`config.mk`:
```
export PLATFORM = asap7
export DESIGN_NAME = pipe_stage
export DESIGN_NICKNAME = d
export VERILOG_FILES = /design/src/rtl/pipe_stage.sv
export SDC_FILE = /design/constraint.sdc
export NUM_CORES = 1
export LEC_CHECK = 0
export BUFFER_PORTS_ARGS = -buffer_cell BUFx2_ASAP7_75t_R
export CORE_UTILIZATION = 45
export CORNER = BC
export CTS_CLUSTER_SIZE = 40
export DETAILED_ROUTE_END_ITERATION = 6
export GPL_ROUTABILITY_DRIVEN = 0
export GPL_TIMING_DRIVEN = 0
export PLACE_DENSITY = 0.8
export SYNTH_ARGS = -nofsm -noshare
export SYNTH_HDL_FRONTEND = slang
export SYNTH_SLANG_ARGS = --single-unit
```
`constraint.sdc`:
```
# times in ps, capacitances in fF
create_clock -name clk -period 460 [get_ports clk]
set_input_delay 0 -clock clk [delete_from_list [all_inputs] [get_ports clk]]
set_output_delay 0 -clock clk [all_outputs]
set_load 2 [all_outputs]
```
`src/rtl/pipe_stage.sv`:
```
// pipe_stage: valid/ready pipeline register with an optional second skid entry.
// Define PIPE_STAGE_SKID_EN for the 2-entry skid buffer, which gives a registered
// in_ready. Without it the stage holds a single entry, and in_ready is
// !out_valid | out_ready.
// The ctrl payload is kept at zero in any slot that holds no entry, so
// out_ctrl reads 0 whenever out_valid is low.
module pipe_stage #(
  parameter int DATA_W = 32,
  parameter int CTRL_W = 8,
  parameter int ADDR_W = 5
) (
  input  logic              clk,
  input  logic              rst,
  input  logic              flush,
  input  logic              in_valid,
  output logic              in_ready,
  input  logic [DATA_W-1:0] in_data,
  input  logic [CTRL_W-1:0] in_ctrl,
  input  logic [ADDR_W-1:0] in_addr,
  output logic              out_valid,
  input  logic              out_ready,
  output logic [DATA_W-1:0] out_data,
  output logic [CTRL_W-1:0] out_ctrl,
  output logic [ADDR_W-1:0] out_addr,
  output logic [1:0]        occupancy
);

  typedef enum logic [1:0] {
    EMPTY = 2'd0,
    ONE   = 2'd1,
    FULL  = 2'd2
  } state_e;

  state_e             state_q, state_d;
  logic               out_valid_q, out_valid_d;
  logic [1:0]         occupancy_q, occupancy_d;
  logic [DATA_W-1:0]  main_data_q, main_data_d;
  logic [CTRL_W-1:0]  main_ctrl_q, main_ctrl_d;
  logic [ADDR_W-1:0]  main_addr_q, main_addr_d;

  // Flush discards any entry offered in the same cycle.
  logic accept;
  logic pop;

  assign pop    = out_valid_q & out_ready;
  assign accept = in_valid & in_ready & ~flush;

  function automatic logic [1:0] occ_of(state_e s);
    case (s)
      ONE:     occ_of = 2'd1;
      FULL:    occ_of = 2'd2;
      default: occ_of = 2'd0;
    endcase
  endfunction

`ifdef PIPE_STAGE_SKID_EN

  logic               in_ready_q, in_ready_d;
  logic [DATA_W-1:0]  skid_data_q, skid_data_d;
  logic [CTRL_W-1:0]  skid_ctrl_q, skid_ctrl_d;
  logic [ADDR_W-1:0]  skid_addr_q, skid_addr_d;

  // in_ready comes straight from a flop, so out_ready never reaches it combinationally.
  assign in_ready = in_ready_q;

  // Next-state and payload movement for the EMPTY/ONE/FULL skid buffer.
  always_comb begin
    state_d     = state_q;
    main_data_d = main_data_q;
    main_ctrl_d = main_ctrl_q;
    main_addr_d = main_addr_q;
    skid_data_d = skid_data_q;
    skid_ctrl_d = skid_ctrl_q;
    skid_addr_d = skid_addr_q;
    case (state_q)
      EMPTY: begin
        if (accept) begin
          state_d     = ONE;
          main_data_d = in_data;
          main_ctrl_d = in_ctrl;
          main_addr_d = in_addr;
        end
      end
      ONE: begin
        if (accept && pop) begin
          main_data_d = in_data;
          main_ctrl_d = in_ctrl;
          main_addr_d = in_addr;
        end else if (accept) begin
          state_d     = FULL;
          skid_data_d = in_data;
          skid_ctrl_d = in_ctrl;
          skid_addr_d = in_addr;
        end else if (pop) begin
          state_d     = EMPTY;
          main_ctrl_d = '0;
        end
      end
      FULL: begin
        // in_ready is low here, so only a drain can happen.
        if (pop) begin
          state_d     = ONE;
          main_data_d = skid_data_q;
          main_ctrl_d = skid_ctrl_q;
          main_addr_d = skid_addr_q;
          skid_ctrl_d = '0;
        end
      end
      default: state_d = EMPTY;
    endcase
    if (flush) begin
      state_d     = EMPTY;
      main_ctrl_d = '0;
      skid_ctrl_d = '0;
    end
    out_valid_d = (state_d != EMPTY);
    occupancy_d = occ_of(state_d);
    in_ready_d  = (state_d != FULL);
  end

  // State, payload and registered status outputs; reset wins over everything.
  always_ff @(posedge clk) begin
    if (rst) begin
      state_q     <= EMPTY;
      out_valid_q <= 1'b0;
      occupancy_q <= 2'd0;
      in_ready_q  <= 1'b1;
      main_data_q <= '0;
      main_ctrl_q <= '0;
      main_addr_q <= '0;
      skid_data_q <= '0;
      skid_ctrl_q <= '0;
      skid_addr_q <= '0;
    end else begin
      state_q     <= state_d;
      out_valid_q <= out_valid_d;
      occupancy_q <= occupancy_d;
      in_ready_q  <= in_ready_d;
      main_data_q <= main_data_d;
      main_ctrl_q <= main_ctrl_d;
      main_addr_q <= main_addr_d;
      skid_data_q <= skid_data_d;
      skid_ctrl_q <= skid_ctrl_d;
      skid_addr_q <= skid_addr_d;
    end
  end

`else

  // Single register: a held entry may be replaced in the same cycle it drains.
  assign in_ready = ~out_valid_q | out_ready;

  // Next-state and payload movement for the single-entry EMPTY/ONE stage.
  always_comb begin
    state_d     = state_q;
    main_data_d = main_data_q;
    main_ctrl_d = main_ctrl_q;
    main_addr_d = main_addr_q;
    case (state_q)
      EMPTY, ONE: begin
        if (accept) begin
          state_d     = ONE;
          main_data_d = in_data;
          main_ctrl_d = in_ctrl;
          main_addr_d = in_addr;
        end else if (pop) begin
          state_d     = EMPTY;
          main_ctrl_d = '0;
        end
      end
      default: state_d = EMPTY;
    endcase
    if (flush) begin
      state_d     = EMPTY;
      main_ctrl_d = '0;
    end
    out_valid_d = (state_d != EMPTY);
    occupancy_d = occ_of(state_d);
  end

  // State, payload and registered status outputs; reset wins over everything.
  always_ff @(posedge clk) begin
    if (rst) begin
      state_q     <= EMPTY;
      out_valid_q <= 1'b0;
      occupancy_q <= 2'd0;
      main_data_q <= '0;
      main_ctrl_q <= '0;
      main_addr_q <= '0;
    end else begin
      state_q     <= state_d;
      out_valid_q <= out_valid_d;
      occupancy_q <= occupancy_d;
      main_data_q <= main_data_d;
      main_ctrl_q <= main_ctrl_d;
      main_addr_q <= main_addr_d;
    end
  end

`endif

  assign out_valid = out_valid_q;
  assign occupancy = occupancy_q;
  assign out_data  = main_data_q;
  assign out_ctrl  = main_ctrl_q;
  assign out_addr  = main_addr_q;

endmodule

```
==> results.ini, run 1 <==
[status]
outcome = complete, no violations

[die]
rows = 29
chipHeight_um = 9.96
initial_utilization_pct = 46.2
fp.dieArea_sq_um = 99.2
io_pins = 99
core_region_area_sq_um = 61.7
chipWidth_um = 9.96

[timing]
relSlewSlack_pct = 85.8
rsz0062_at_grt = no
final-hold-violation-count = 0
finalWorstPathRequiredPeriod_ps = 180
worst_skew_ps = 2.10
finalSetupViolations = 0
post-route-period-util_pct = 39.1
finalHoldWorstSlack_ps = 1.13
timing.fmax_ghz = 5.55
final-max-slew-violation-count = 0
worst-slew-pin-transition_ps = 45.4
timing.setup.tns_ps = 0

[critical_path]
endpoint_kind = register
cp.arrival_ps = 213
setup.worst_path.start_class = register
delay_heaviest_family_cp = simple AND/OR/NAND/NOR gates
critical-path-max-stage-delay_ps = 48
crit_type = reg -> reg
worstPathBufferInverterCount = 3
timing.critical_path.fanout_max = 10
path_cells = NOR2x1 -> OR3x2 -> BUFx12f -> BUFx12f -> NAND2x1 -> OA211x2 -> BUFx2
cpMaxStageDelayCell = DFFHQNx1_ASAP7_75t_R
crit_top_cell = BUFx12f_ASAP7_75t_R
cp.required_ps = 493

[logic_synthesis]
post_synthesis_compound_gate_area_fraction_pct = 20.1
synth_seq_area_share_pct = 48.1
synth_top_cells_by_area = DFFHQNx1_ASAP7_75t_R (48%), OA211x2_ASAP7_75t_R (16%), NAND2x1_ASAP7_75t_R (12%), INVx1_ASAP7_75t_R (9.1%), OA33x2_ASAP7_75t_R (4.1%)
average_cell_area_after_synthesis_sq_um = 0.130
share_of_synthesized_cell_area_in_full_adder_half_adder_and_majority_cells_pct = 0
ys_types = 14
synth_comb_area_leader = compound AO/OA/AOI/OAI gates
synth_nets = 270
synth-xor-area-share_pct = 0
synth.cell_area_sq_um = 28.5
synth.largest_area_cell = DFFHQNx1_ASAP7_75t_R
yosys_warnings = 1
synth_cells = 220
synth-seq-cells = 47
synth_top_area_share_pct = 48.1
post_synth_and_or_nand_nor_area_fraction_pct = 15.7

[grt]
grt_pass1_wl_um = 1200
grt_max_degree = 15
globalRouteOverflowTotal = 0
number_of_global_route_vias_before_repair = 2781
groute.usage.overall_pct = 9.20

[final_layout]
flow.area_growth_from_synthesis_pct = 66.8
layout-drive-gt1-share_pct = 65.9
layoutNonFillerInstCount = 513
final_layout_fill_cell_count = 298
num_antenna_cells = 0
total_nets_final = 504

[clock_network]
htree_num_levels = 2
max-clock-path-buffers = 2
clockRootBuffer = BUFx2_ASAP7_75t_R
cts.reportedPaths.clkPinSlew_ps = 32
insertion_delay_ps = 40
cts_setup_buffers = 0
tritoncts = done
cts_buffers = 5
cts_sinks = 47

[placement]
detailedPlacementHpwl_um = 458
place.port_buffers = 97
place_inst = 375

[drt]
ant_nets = 0
wl_um = 761
post_drt_via_cell_ratio = 5.62
routed_wire_length_per_instance_um = 1.48
route.vias.total = 2885
drt-initial-drc-count = 46
drc = 0
drt_pass1_iterations = 4

[power]
areal_power_density_over_the_cells_nw_per_um2 = 7370
leakage_uw = 0.0292
power.ir.vdd_worst_uv = 2370

[min_path]
min_path_type = in -> reg

[run]
drv.max_cap_violation_count = 0

cell usage after synthesis:
master	number
AND2x2_ASAP7_75t_R	1
AND3x1_ASAP7_75t_R	1
BUFx12f_ASAP7_75t_R	4
BUFx2_ASAP7_75t_R	8
BUFx4f_ASAP7_75t_R	3
DFFHQNx1_ASAP7_75t_R	47
INVx1_ASAP7_75t_R	59
NAND2x1_ASAP7_75t_R	38
NOR2x1_ASAP7_75t_R	9
OA211x2_ASAP7_75t_R	39
OA33x2_ASAP7_75t_R	8
OR2x2_ASAP7_75t_R	1
OR3x2_ASAP7_75t_R	1
TIELOx1_ASAP7_75t_R	1
layout by cell type, fill, tap and decap left out, drive strengths merged:
| cell type | netlist | final |
|---|---|---|
| BUF | 15 | 249 |
| INV | 59 | 60 |
| DFFHQN | 47 | 47 |
| OA211 | 39 | 39 |
| NAND2 | 38 | 38 |
| NOR2 | 9 | 9 |
| OA33 | 8 | 8 |
| OR3 | 1 | 1 |
| OR2 | 1 | 1 |
| AND3 | 1 | 1 |
| AND2 | 1 | 1 |
| TIELO | 1 | 1 |
worst paths after layout:
check	startpoint	end	slack [ps]	cells after the start
max	state_q[0]	out_data[2]	280	7
min	rst	out_ctrl[5]	1	4
max reg2reg	state_q[0]	out_data[2]	280	7
min reg2reg	out_data[15]	out_data[15]	58	2
layout make-up:
cell class | count | area [sq um] | area share [%]
buffer | 15 | 1.98 | 4.17
clock buffer | 7 | 0.714 | 1.50
clock inverter | 1 | 0.0729 | 0.153
inverter | 59 | 2.58 | 5.43
multi-input combinational | 98 | 10.2 | 21.4
sequential | 47 | 13.7 | 28.8
tap | 58 | 1.69 | 3.56
tie | 1 | 0.0437 | 0.0920
timing repair buffer | 227 | 16.5 | 34.8
worst reg2reg max path, stage by stage, from the launching register on:
cell,delay [ps]
DFFHQNx1_ASAP7_75t_R,48
NOR2x1_ASAP7_75t_R,16
OR3x2_ASAP7_75t_R,30
BUFx12f_ASAP7_75t_R,18
BUFx12f_ASAP7_75t_R,19
NAND2x1_ASAP7_75t_R,9
OA211x2_ASAP7_75t_R,20
BUFx2_ASAP7_75t_R,13
sequential cells by signal, summed over array words and instances (netlist names):
name / cells
out_data: 32
state_q: 1
occupancy: 1
out_ctrl: 8
out_addr: 5
power by group:
group          internal [uW]  switching [uW]  total [uW]
sequential               165            6.77         172
combinational           55.6            36.3        91.9
clock                   36.1            50.4        86.5
total                    257            93.5         350
per-layer routing:
metal / track usage (%) / up-vias / wire [um] / part of all wire [%]
M1: - / 1163 / - / -
M2: 18.1 / 1447 / 258 / 34
M3: 19.5 / 218 / 380 / 50
M4: 3.56 / 57 / 86 / 11
M5: 3.41 / 0 / 37 / 4.9
M6: 0 / 0 / 0 / 0
M7: 0 / - / 0 / 0
through the flow:
stage / instance area, sq um / worst slack (ps) / total power, uW / util [%]
3_3_place_gp: 37.3 / 294 / 242 / 60.4
5_1_grt: 47.5 / 275 / 359 / 77.0
4_1_cts: 45.5 / 283 / 344 / 73.7
2_1_floorplan: 28.5 / 301 / 219 / -
3_5_place_dp: 37.3 / 294 / 242 / 60.4
6_report: 47.5 / 280 / 350 / 77.0
cell families (layout without fill, tap and decap cells):
kind of cell / after synthesis / after routing
simple gates: 51 / 51
compound gates: 47 / 47
other cells: 1 / 1
flops: 47 / 47
buf+inv: 74 / 309
what timing repair did:
item	in CTS	in global routing
hold buffers	102	28
gates resized for setup	0	0
hold endpoints to repair	47	11
(Power assumes the default switching activity.)
==> inputs of run 2 (changes only) <==
Settings changed: CORE_UTILIZATION 45 to 44, PLACE_DENSITY 0.8 to 0.82.
Clock period 460 ps to 150 ps, I/O delays scaled along.
==> run 2 against run 1 <==
Against the previous run: maximum frequency up 11%; final cell count rose by 0.19%; critical path type unchanged; final area is 0.25% higher; first-iteration DRC count up 22%; combinational power grew to 3.1 times the previous value; critical path depth down 1; power rose to 3.0 times the previous value; sequential share of layout area shrank 0.071 points; register-to-register slack worse by 290 ps; wire length rose by 17%; largest power group unchanged; the run now ends with negative setup slack unresolved; clock power increased to 2.8 times the previous value.
==> results.ini, run 2 (synthesis gave the netlist of run 1 again) <==
[status]
outcome = finished with violations
violations = negative setup slack

[critical_path]
timing.critical_path.fanout_max = 10
critical-path-max-stage-delay_ps = 46
cp.arrival_ps = 195
crit_top_cell = BUFx12f_ASAP7_75t_R
endpoint_kind = register
r2r_slack_ps = -12
path_cells = NOR2x1 -> OR3x2 -> BUFx12f -> BUFx12f -> NAND2x1 -> OA211x2
cp.required_ps = 183
cpMaxStageDelayCell = DFFHQNx1_ASAP7_75t_R
crit_type = reg -> reg
setup.worst_path.start_class = register

[drt]
post_drt_via_cell_ratio = 5.71
drc = 0
wl_um = 887
routed_wire_length_per_instance_um = 1.73
drt-initial-drc-count = 56
ant_nets = 0
drt_pass1_iterations = 4
route.vias.total = 2935

[final_layout]
num_antenna_cells = 0
layout-drive-gt1-share_pct = 66.2
flow.area_growth_from_synthesis_pct = 67.2
mostFrequentLayoutCells = BUFx2_ASAP7_75t_R (240), INVx1_ASAP7_75t_R (59), DFFHQNx1_ASAP7_75t_R (47)
largest_register_ffs = 32
final_layout_fill_cell_count = 294
total_nets_final = 505
most_frequent_standard_cell_in_the_layout_excluding_fill_and_tap_cells = BUFx2_ASAP7_75t_R

[timing]
finalWorstPathRequiredPeriod_ps = 162
worst_skew_ps = 2.45
timing.setup.tns_ps = -329
final-max-slew-violation-count = 0
postLayoutSetupSlackWorst_ps = -12.3
post-route-period-util_pct = 108
timing.fmax_ghz = 6.16
worst-slew-pin-transition_ps = 46.1
relSlewSlack_pct = 85.6
finalSetupViolations = 37
rsz0062_at_grt = yes
final-hold-violation-count = 0

[clock_network]
htree_num_levels = 2
max-clock-path-buffers = 2
cts_sinks = 47
cts.reportedPaths.clkPinSlew_ps = 30
cts_buffers = 5
tritoncts = done
insertion_delay_ps = 40
clockRootBuffer = BUFx2_ASAP7_75t_R

[min_path]
min_path_type = in -> reg

[grt]
grt_max_degree = 14
globalRouteOverflowTotal = 0
groute.usage.overall_pct = 9.84
grt_pass1_wl_um = 1260
number_of_global_route_vias_before_repair = 2918

[die]
rows = 29
initial_utilization_pct = 45.6
chipHeight_um = 10.0
io_pins = 99
fp.dieArea_sq_um = 101
core_region_area_sq_um = 62.6
chipWidth_um = 10.0

[power]
power.ir.vdd_worst_uv = 5380
areal_power_density_over_the_cells_nw_per_um2 = 22000
leakage_uw = 0.0292
p_total_uw = 1050

[run]
drv.max_cap_violation_count = 0

[placement]
detailedPlacementHpwl_um = 453
place.port_buffers = 97

[run 2: cell types whose count changed in the layout (fill, tap and decap cells not counted)]
cell,change
AND2x2_ASAP7_75t_R,-1
AND2x4_ASAP7_75t_R,+1
BUFx12_ASAP7_75t_R,-1
BUFx3_ASAP7_75t_R,+1
BUFx4_ASAP7_75t_R,+1
BUFx4f_ASAP7_75t_R,+1
INVx3_ASAP7_75t_R,-1
NAND2x1_ASAP7_75t_R,-1
NAND2x2_ASAP7_75t_R,+1
[run 2: timing repair]
item | in CTS | in global routing
cloned | 1 | 0
hold buffers | 101 | 28
endpoints found under the hold margin | 47 | 28
setup buffers | 1 | 0
endpoints found under the setup margin | 34 | 45
gates resized for setup | 0 | 2
[run 2: critical path, delay by kind of cell, from the launching register on]
kind | cells | cell delay (ps)
AND/OR/NAND/NOR | 3 | 52
flip-flops | 1 | 46
AO/OA/AOI/OAI | 1 | 20
buffers and inverters | 2 | 33
[run 2: area by class of cell]
| type | count | area (sq um) | share of cell area (%) |
|---|---|---|---|
| Multi-Input combinational cell | 98 | 10.3 | 21.6 |
| Clock buffer | 8 | 0.671 | 1.41 |
| Inverter | 59 | 2.58 | 5.42 |
| Sequential cell | 47 | 13.7 | 28.8 |
| Tap cell | 58 | 1.69 | 3.55 |
| Buffer | 15 | 1.98 | 4.16 |
| Timing Repair Buffer | 228 | 16.7 | 35.0 |
| Tie cell | 1 | 0.0437 | 0.0918 |
[run 2: layer usage]
layer	vias to the layer above	track usage (%)	routed length, um
M1	1165	-	-
M2	1495	17.4	279
M3	208	21.6	459
M4	67	4.45	92
M5	0	4.26	55
M6	0	0	0
M7	-	0	0
[run 2: final timing paths]
check                  to  cells after the start    startpoint
max           out_data[5]                      6    state_q[0]
max reg2reg   out_data[5]                      6    state_q[0]
min           out_addr[3]                      4    in_addr[3]
min reg2reg  out_data[12]                      2  out_data[12]
[run 2: report_power, final]
group	switching (uW)	leakage [uW]	internal, uW	total (uW)
combinational	115	0.0211	169	284
clock	152	0.000435	85.9	238
sequential	21.3	0.00763	505	527
[run 2: metrics by stage]
step | std cells | util (%) | cell area, sq um | hold slack [ps] | worst slack (ps)
after CTS | 486 | 72.7 | 45.5 | -7.28 | -9.33
after global placement | 375 | 59.6 | 37.3 | 22.4 | -13.4
after global routing | 514 | 76.1 | 47.6 | 0.0199 | -16.6
after detailed placement | 375 | 59.6 | 37.3 | 22.5 | -13.6
after floorplan | 220 | - | 28.5 | 11.1 | -6.27
final | 514 | 76.1 | 47.6 | 1.54 | -12.3
==> inputs of run 3 (changes only) <==
Settings changed: BUFFER_PORTS_ARGS -buffer_cell BUFx2_ASAP7_75t_R to -buffer_cell BUFx4_ASAP7_75t_R.
==> run 3 against run 2 <==
Against the previous run: the run still ends with negative setup slack unresolved; critical endpoint is now out_addr[2]; final cell count decreased by 6.4%; clock skew grew 0.24 ps; sequential cell count unchanged.
==> results.ini, run 3 (synthesis gave the netlist of run 1 again) <==
[timing]
timing.fmax_ghz = 6.06
post-route-period-util_pct = 110
finalWorstPathRequiredPeriod_ps = 165
finalSetupViolations = 38
final-hold-violation-count = 0
relSlewSlack_pct = 85.6
worst_skew_ps = 2.70
finalHoldWorstSlack_ps = 3.70
timing.setup.tns_ps = -464
rsz0062_at_grt = yes
final-max-slew-violation-count = 0
worst-slew-pin-transition_ps = 46.2
postLayoutSetupSlackWorst_ps = -15.0

[critical_path]
path_cells = NOR2x1 -> OR3x2 -> BUFx12f -> BUFx12f -> NAND2x1 -> OA211x2
critical-path-max-stage-delay_ps = 49
cp.required_ps = 182
timing.critical_path.fanout_max = 10
endpoint_kind = register
cp.arrival_ps = 197
crit_type = reg -> reg
cpMaxStageDelayCell = DFFHQNx1_ASAP7_75t_R
crit_top_cell = BUFx12f_ASAP7_75t_R
setup.worst_path.start_class = register

[clock_network]
cts.reportedPaths.clkPinSlew_ps = 30
max-clock-path-buffers = 2
htree_num_levels = 2
cts_sinks = 47
insertion_delay_ps = 40
tritoncts = done
cts_buffers = 5
clockRootBuffer = BUFx2_ASAP7_75t_R

[placement]
place_inst = 375
detailedPlacementHpwl_um = 456
place.port_buffers = 97

[power]
power.ir.vdd_worst_uv = 6590
areal_power_density_over_the_cells_nw_per_um2 = 22000
leakage_uw = 0.0307

[drt]
post_drt_via_cell_ratio = 5.46
drt-initial-drc-count = 52
drt_pass1_iterations = 3
routed_wire_length_per_instance_um = 1.47
drc = 0
wl_um = 707
route.vias.total = 2624
ant_nets = 0

[grt]
globalRouteOverflowTotal = 0
grt_max_degree = 14
groute.usage.overall_pct = 8.86
number_of_global_route_vias_before_repair = 2669
grt_pass1_wl_um = 1150

[final_layout]
layout-drive-gt1-share_pct = 64.1
final_layout_fill_cell_count = 292
mostFrequentLayoutCells = BUFx2_ASAP7_75t_R (109), BUFx4_ASAP7_75t_R (98), INVx1_ASAP7_75t_R (59)
num_antenna_cells = 0
layoutNonFillerInstCount = 481
total_nets_final = 472
post-route-util_pct = 76.9
most_frequent_standard_cell_in_the_layout_excluding_fill_and_tap_cells = BUFx2_ASAP7_75t_R
flow.area_growth_from_synthesis_pct = 68.9
largest_register_ffs = 32

[die]
initial_utilization_pct = 45.6
fp.dieArea_sq_um = 101
core_region_area_sq_um = 62.6
rows = 29
chipWidth_um = 10.0
chipHeight_um = 10.0
io_pins = 99

[status]
outcome = finished with violations
violations = negative setup slack

[min_path]
min_path_type = in -> reg

[run]
drv.max_cap_violation_count = 0

## run 3: what timing repair did
item	CTS	global route
hold buffers	95	0
hold endpoints to repair	47	0
gates cloned	0	1
setup buffers	1	1
endpoints found under the setup margin	34	36
gates resized for setup	0	3
## run 3: cell type report
cell class	instances	area (sq um)	share of cell area (%)
Timing Repair Buffer	195	17.1	35.5
Sequential cell	47	13.7	28.5
Multi-Input combinational cell	98	10.4	21.5
Inverter	59	2.58	5.36
Buffer	15	1.98	4.12
Tap cell	58	1.69	3.51
Clock buffer	8	0.671	1.39
Tie cell	1	0.0437	0.0909
## run 3: worst paths after layout
path / end / slack, ps / cells past startpoint / from
hold reg to reg: out_ctrl[1] / 46 / 2 / out_ctrl[1]
hold / removal: out_ctrl[2] / 4 / 4 / out_ready
setup / recovery: out_addr[2] / -15 / 6 / state_q[0]
setup reg to reg: out_addr[2] / -15 / 6 / state_q[0]
## run 3: critical path, delay by kind of cell (launching register included)
kind	cells	cell delay [ps]
AND/OR/NAND/NOR	3	53
flip-flops	1	49
buffers and inverters	2	33
AO/OA/AOI/OAI	1	21
## run 3: power breakdown
group | switching, uW | internal [uW]
clock network | 149 | 85.8
registers | 21.0 | 505
logic | 105 | 191
## run 3: metrics by stage
stage | setup WS (ps) | total power, uW | area (sq um)
after floorplan | -6.27 | 671 | 28.5
after global placement | -13.3 | 778 | 40.1
after detailed placement | -13.3 | 779 | 40.1
after CTS | -12.4 | 1050 | 47.8
after global routing | -19.9 | 1080 | 48.1
final | -15.0 | 1060 | 48.1
## run 3: layer usage
metal,GRT usage (%),wire length (um),up-vias
M7,0,0,-
M4,4.57,79,52
M2,16.2,238,1310
M3,18.9,345,163
M5,3.53,43,0
M1,-,-,1099
M6,0,0,0
